==> config.mk <==
export PLATFORM = asap7
export DESIGN_NAME = spi_master_param
export DESIGN_NICKNAME = d
export VERILOG_FILES = /design/src/rtl/spi_master_param.sv
export SDC_FILE = /design/constraint.sdc
export NUM_CORES = 1
export LEC_CHECK = 0
export BUFFER_PORTS_ARGS = -buffer_cell BUFx2_ASAP7_75t_R
export CAP_MARGIN = 30
export CELL_PAD_IN_SITES_DETAIL_PLACEMENT = 2
export CELL_PAD_IN_SITES_GLOBAL_PLACEMENT = 2
export CORE_UTILIZATION = 38
export CORNER = TC
export CTS_CLUSTER_DIAMETER = 25
export CTS_CLUSTER_SIZE = 30
export DETAILED_ROUTE_END_ITERATION = 16
export PLACE_DENSITY = 0.84
export SLEW_MARGIN = 20
export SYNTH_ARGS = -nofsm -noshare
export SYNTH_HDL_FRONTEND = slang
export SYNTH_SLANG_ARGS = --single-unit
==> constraint.sdc <==
# times in ps, capacitances in fF
create_clock -name clk -period 280 [get_ports clk]
set_input_delay 56 -clock clk [delete_from_list [all_inputs] [get_ports clk]]
set_output_delay 56 -clock clk [all_outputs]
set_load 10 [all_outputs]
==> src/rtl/spi_master_param.sv <==
`default_nettype none
// +------------------------------------------------------------------------+
// | spi_master_param: SPI master, runtime CPOL/CPHA, multi-CS, CS hold     |
// | Revision: 1.0                                                          |
// +------------------------------------------------------------------------+
module spi_master_param #(
  parameter int DATA_W  = 8,
  parameter int CLK_DIV = 4,
  parameter int NUM_CS  = 1,
  localparam int CS_W = (NUM_CS > 1) ? $clog2(NUM_CS) : 1
) (
  input  logic              clk,
  input  logic              rst,
  input  logic              start,
  input  logic [DATA_W-1:0] din,
  input  logic              cpol,
  input  logic              cpha,
  input  logic [CS_W-1:0]   cs_sel,
  input  logic              hold_cs,
  input  logic              cs_release,
  input  logic              miso,
  output logic [DATA_W-1:0] dout,
  output logic              busy,
  output logic              done,
  output logic              sck,
  output logic              mosi,
  output logic [NUM_CS-1:0] cs_n
);

  localparam int HP_W = $clog2(CLK_DIV) + 1;
  localparam int EC_W = $clog2(2 * DATA_W) + 1;
  localparam logic [HP_W-1:0] HP_LOAD = HP_W'(CLK_DIV - 1);
  localparam logic [EC_W-1:0] EC_LOAD = EC_W'(2 * DATA_W);

  localparam logic [2:0] S_IDLE  = 3'd0;
  localparam logic [2:0] S_SETUP = 3'd1;
  localparam logic [2:0] S_XFER  = 3'd2;
  localparam logic [2:0] S_TRAIL = 3'd3;
  localparam logic [2:0] S_DONE  = 3'd4;

  logic [2:0]        state_q, state_d;
  logic [HP_W-1:0]   hp_q, hp_d;
  logic [EC_W-1:0]   ec_q, ec_d;
  logic [DATA_W-1:0] tx_q, tx_d;
  logic [DATA_W-1:0] rx_q, rx_d;
  logic [DATA_W-1:0] dout_q, dout_d;
  logic              busy_q, busy_d;
  logic              done_q, done_d;
  logic              sck_q, sck_d;
  logic              mosi_q, mosi_d;
  logic [NUM_CS-1:0] cs_n_q, cs_n_d;
  logic              cpol_q, cpol_d;
  logic              cpha_q, cpha_d;
  logic              hold_q, hold_d;

  logic [NUM_CS-1:0] sel_oh;
  logic              target_held;
  logic              hp_exp;
  logic              leading;
  logic              do_sample;
  logic              do_shift;

  // Out-of-range selects decode to all zeros, so no line is driven.
  genvar gi;
  generate
    for (gi = 0; gi < NUM_CS; gi++) begin : g_cs_dec
      assign sel_oh[gi] = (cs_sel == CS_W'(gi));
    end
  endgenerate

  assign target_held = |(sel_oh & ~cs_n_q);
  assign hp_exp      = (hp_q == '0);
  // Edges are numbered from 1 while ec counts down from 2*DATA_W, so odd
  // (leading) edges coincide with an even count.
  assign leading     = ~ec_q[0];
  assign do_sample   = cpha_q ? ~leading : leading;
  assign do_shift    = cpha_q ? leading : (~leading && (ec_q != EC_W'(1)));

  always_comb begin
    state_d = state_q;
    hp_d    = hp_q;
    ec_d    = ec_q;
    tx_d    = tx_q;
    rx_d    = rx_q;
    dout_d  = dout_q;
    busy_d  = busy_q;
    done_d  = 1'b0;
    sck_d   = sck_q;
    mosi_d  = mosi_q;
    cs_n_d  = cs_n_q;
    cpol_d  = cpol_q;
    cpha_d  = cpha_q;
    hold_d  = hold_q;
    case (state_q)
      S_IDLE: begin
        if (start) begin
          cpol_d = cpol;
          cpha_d = cpha;
          hold_d = hold_cs;
          busy_d = 1'b1;
          sck_d  = cpol;
          hp_d   = HP_LOAD;
          rx_d   = '0;
          if (!cpha) begin
            mosi_d = din[DATA_W-1];
            tx_d   = {din[DATA_W-2:0], 1'b0};
          end else begin
            tx_d   = din;
          end
          if (target_held) begin
            ec_d    = EC_LOAD;
            state_d = S_XFER;
          end else begin
            cs_n_d  = ~sel_oh;
            state_d = S_SETUP;
          end
        end else if (cs_release) begin
          cs_n_d = '1;
        end
      end
      S_SETUP: begin
        if (hp_exp) begin
          hp_d    = HP_LOAD;
          ec_d    = EC_LOAD;
          state_d = S_XFER;
        end else begin
          hp_d = hp_q - HP_W'(1);
        end
      end
      S_XFER: begin
        if (hp_exp) begin
          hp_d  = HP_LOAD;
          sck_d = ~sck_q;
          ec_d  = ec_q - EC_W'(1);
          if (do_sample) rx_d = {rx_q[DATA_W-2:0], miso};
          if (do_shift) begin
            mosi_d = tx_q[DATA_W-1];
            tx_d   = {tx_q[DATA_W-2:0], 1'b0};
          end
          if (ec_q == EC_W'(1)) state_d = S_TRAIL;
        end else begin
          hp_d = hp_q - HP_W'(1);
        end
      end
      S_TRAIL: begin
        if (hp_exp) begin
          mosi_d  = 1'b1;
          busy_d  = 1'b0;
          done_d  = 1'b1;
          dout_d  = rx_q;
          if (!hold_q) cs_n_d = '1;
          state_d = S_DONE;
        end else begin
          hp_d = hp_q - HP_W'(1);
        end
      end
      S_DONE:  state_d = S_IDLE;
      default: state_d = S_IDLE;
    endcase
  end

  always_ff @(posedge clk) begin
    if (rst) begin
      state_q <= S_IDLE;
      hp_q    <= '0;
      ec_q    <= '0;
      tx_q    <= '0;
      rx_q    <= '0;
      dout_q  <= '0;
      busy_q  <= 1'b0;
      done_q  <= 1'b0;
      sck_q   <= 1'b0;
      mosi_q  <= 1'b1;
      cs_n_q  <= '1;
      cpol_q  <= 1'b0;
      cpha_q  <= 1'b0;
      hold_q  <= 1'b0;
    end else begin
      state_q <= state_d;
      hp_q    <= hp_d;
      ec_q    <= ec_d;
      tx_q    <= tx_d;
      rx_q    <= rx_d;
      dout_q  <= dout_d;
      busy_q  <= busy_d;
      done_q  <= done_d;
      sck_q   <= sck_d;
      mosi_q  <= mosi_d;
      cs_n_q  <= cs_n_d;
      cpol_q  <= cpol_d;
      cpha_q  <= cpha_d;
      hold_q  <= hold_d;
    end
  end

  assign dout = dout_q;
  assign busy = busy_q;
  assign done = done_q;
  assign sck  = sck_q;
  assign mosi = mosi_q;
  assign cs_n = cs_n_q;

endmodule
`default_nettype wire

==> impl_metrics.toml <==
[worst_setup_path]
arrival_ps = 308
path_class = "flip-flop to flip-flop"
endpoint_kind = "flip-flop"
critPathMaxFanout = 6
cp.required_ps = 321
worstSetupStartpointType = "flip-flop"

[clocking]
clk_path_buf_depth = 2
clock-sinks = 42
numCtsBuffers = 5
insertion_delay_ps = 57
clk_pin_slew_ps = 43
cts_root_buf = "BUFx2"
cts_tree = "built"
holdBufCountCts = 0
htree_levels = 2

[synthesis]
syn_area_per_cell_um2 = 0.1244
syn_inst = 267
synth_xor_area_frac = 0.004827
synth_compound_area_frac = 0.2979
ys_ff_latch = 42
synth_comb_area_leader = "compound AO/OA/AOI/OAI gates"
ys_seq_area_frac = 0.3686
async_reset_ff_frac = 0
synth.distinct_cells = 32
synthesis.area_um2 = 33.23
synth_adder_area_share = 0
syn-num-nets = 284
synthFlopType = "DFFHQNx1"
synthSimpleGateAreaFrac = 0.2339
yosysWarnings = 1

[drt]
drtIter0Drc = 53
wl_per_cell_um = 1.867
postRouteAntennaNets = 0
dr.pass1.iters = 3
wl_m4_um = 40
remaining_drc_errors = 0
routed-wl-m3_um = 340
drt_wl_total_um = 689
vias = 2421
viasPerCell = 6.561
wl_m2_um = 295

[outcome]
status = "complete, no violations"

[placed_design]
placed_cells = 361
gp_congestion = 0.5186
dpl.hpwl_um = 515.1
place_ws_ps = 13.72
io_buffers = 29

[floorplan]
die_width_um = 11.35
row_count = 34
dieArea_um2 = 128.8
core_um2 = 85.26
initial_core_util = 0.3897
dieHeight_um = 11.35
io_pins = 30

[cells_and_area]
layout.cells.non_filler = 369
fillers = 560
n_antenna_cell = 0
register_area_um2 = 12.26
final_nets = 317
drive_gt1_frac = 0.3920
syn_to_final_growth_pct = 13.69
multi_input_area_um2 = 17.83

[pwr]
clkPwrFrac = 0.121
power_frac_comb = 0.519
netSwitchingFraction = 0.4144
internal_power_uw = 426.6
switchingPower_uw = 301.9
power_density_nw_per_um2 = 19290
ir_drop_mv = 3.359
p_seq_frac = 0.360
p_leak_uw = 0.03425
fin_total_pwr_uw = 728.5

[timing]
tightest_slew_ps = 78.46
tns_ps = 0
timing.hold.ws_ps = 24.38
fin_crit_sh = 0.9515
final.setup_skew_ps = 6.100
min_period_ps = 266.4
fmax_mhz = 3754
drv_slew = 0
finalSetupViolCount = 0
rsz0062_at_grt = "no"
hold_viol = 0
slew-limit-headroom = 0.7548
worst_slack_ps = 13.58

[global_routing]
m4_usage = 0.02184
grt_usage = 0.07065
grt_overflow_total = 0
grt.busiest_layer = "M2"
grt_max_degree = 20
m2_usage = 0.1529
grt_pass1_wl_um = 1155
grt_pass1_vias = 2494
grt_use_m3 = 0.1501

[flow_run]
cap_viol_max_count = 0

[min_path]
hp-class = "input port to flip-flop"
## synthesized netlist by cell type (3+ instances only)
cell / number / area, um^2
AO21x1: 29 / 2.537
NOR2x1: 13 / 1.137
BUFx3: 4 / 0.3499
AND2x2: 10 / 0.8748
AOI21x1: 5 / 0.5832
DFFHQNx1: 42 / 12.25
AND4x1: 5 / 0.5103
AND3x1: 12 / 1.050
BUFx6f: 3 / 0.4374
OA21x2: 13 / 1.327
OA211x2: 31 / 3.616
OAI21x1: 5 / 0.5832
OR4x1: 5 / 0.5103
NAND2x1: 27 / 2.362
BUFx2: 10 / 0.7290
AOI211x1: 3 / 0.5249
OR3x1: 3 / 0.2624
INVx1: 29 / 1.268
## final cells by class
class / count / share of cell area
multi-input combinational: 175 / 0.4720
tap: 68 / 0.05249
clock buffer: 5 / 0.009649
inverter: 31 / 0.03705
sequential: 42 / 0.3246
clock inverter: 3 / 0.006561
timing repair buffer: 45 / 0.09765
## power groups by stage
| stage | clock network, uW | registers, uW | logic, uW |
|---|---|---|---|
| 5_1_grt | 95.0 | 265 | 395 |
| 6_report | 88.3 | 262 | 378 |
| 4_1_cts | 89.7 | 262 | 379 |
| 3_5_place_dp | 0 | 271 | 377 |
| 3_3_place_gp | 0 | 270 | 372 |
| 2_1_floorplan | 0 | 267 | 329 |
## timing repair
| action | 4_1_cts | 5_1_grt |
|---|---|---|
| endpoints found under the setup margin | 0 | 2 |
| setup buffers | 0 | 0 |
| gates resized for setup | 0 | 1 |
## per-stage QoR
step | utilization | cell area (um^2)
after global routing | 0.4431 | 37.78
after floorplan | - | 33.23
after detailed placement | 0.4357 | 37.15
after global placement | 0.4357 | 37.15
final | 0.4431 | 37.78
after CTS | 0.4429 | 37.76
## state kept, by name (all words and copies together) (netlist names)
signal / flops
dout: 8
ec_q: 5
hp_q: 3
state_q: 3
rx_q: 8
hold_q: 1
cs_n: 1
cpha_q: 1
mosi: 1
busy: 1
sck: 1
done: 1
tx_q: 8
## worst max-delay path, cell delays in order, from the launching register on
cell	delay, ps
DFFHQNx2	79
BUFx3	30
AND3x4	33
OA31x2	36
NOR3x1	29
AO21x1	32
AOI21x1	11
## worst paths after layout
check | startpoint | endpoint | slack, ps | cells after the start
max | state_q[1] | ec_q[2] | 14 | 6
min | miso | rx_q[0] | 24 | 3
max reg2reg | state_q[1] | ec_q[2] | 14 | 6
min reg2reg | hp_q[2] | hp_q[2] | 60 | 1
## cells by family after synthesis
family                 count (synthesis)
AND/OR/NAND/NOR                       83
AO/OA/AOI/OAI                         91
flip-flops                            42
XOR/XNOR                               1
buffers and inverters                 50
## per-layer routing
layer,share of wire,vias to the layer above
M1,-,989
M2,0.43,1334
M3,0.49,81
M4,0.058,17
M5,0.019,0
M6,0,0
M7,0,-
## layout by cell type (no fill, tap or decap), types with 10 or more instances in the layout
cell type / Yosys / final
AO21x1: 29 / 29
AND2x2: 10 / 10
OA21x2: 13 / 13
OA211x2: 31 / 31
NAND2x1: 27 / 27
DFFHQNx1: 42 / 41
NOR2x1: 13 / 13
AND3x1: 12 / 12
INVx1: 29 / 29
BUFx2: 10 / 34
BUFx3: 4 / 13
Note: power is estimated with default switching activity, not from simulation.
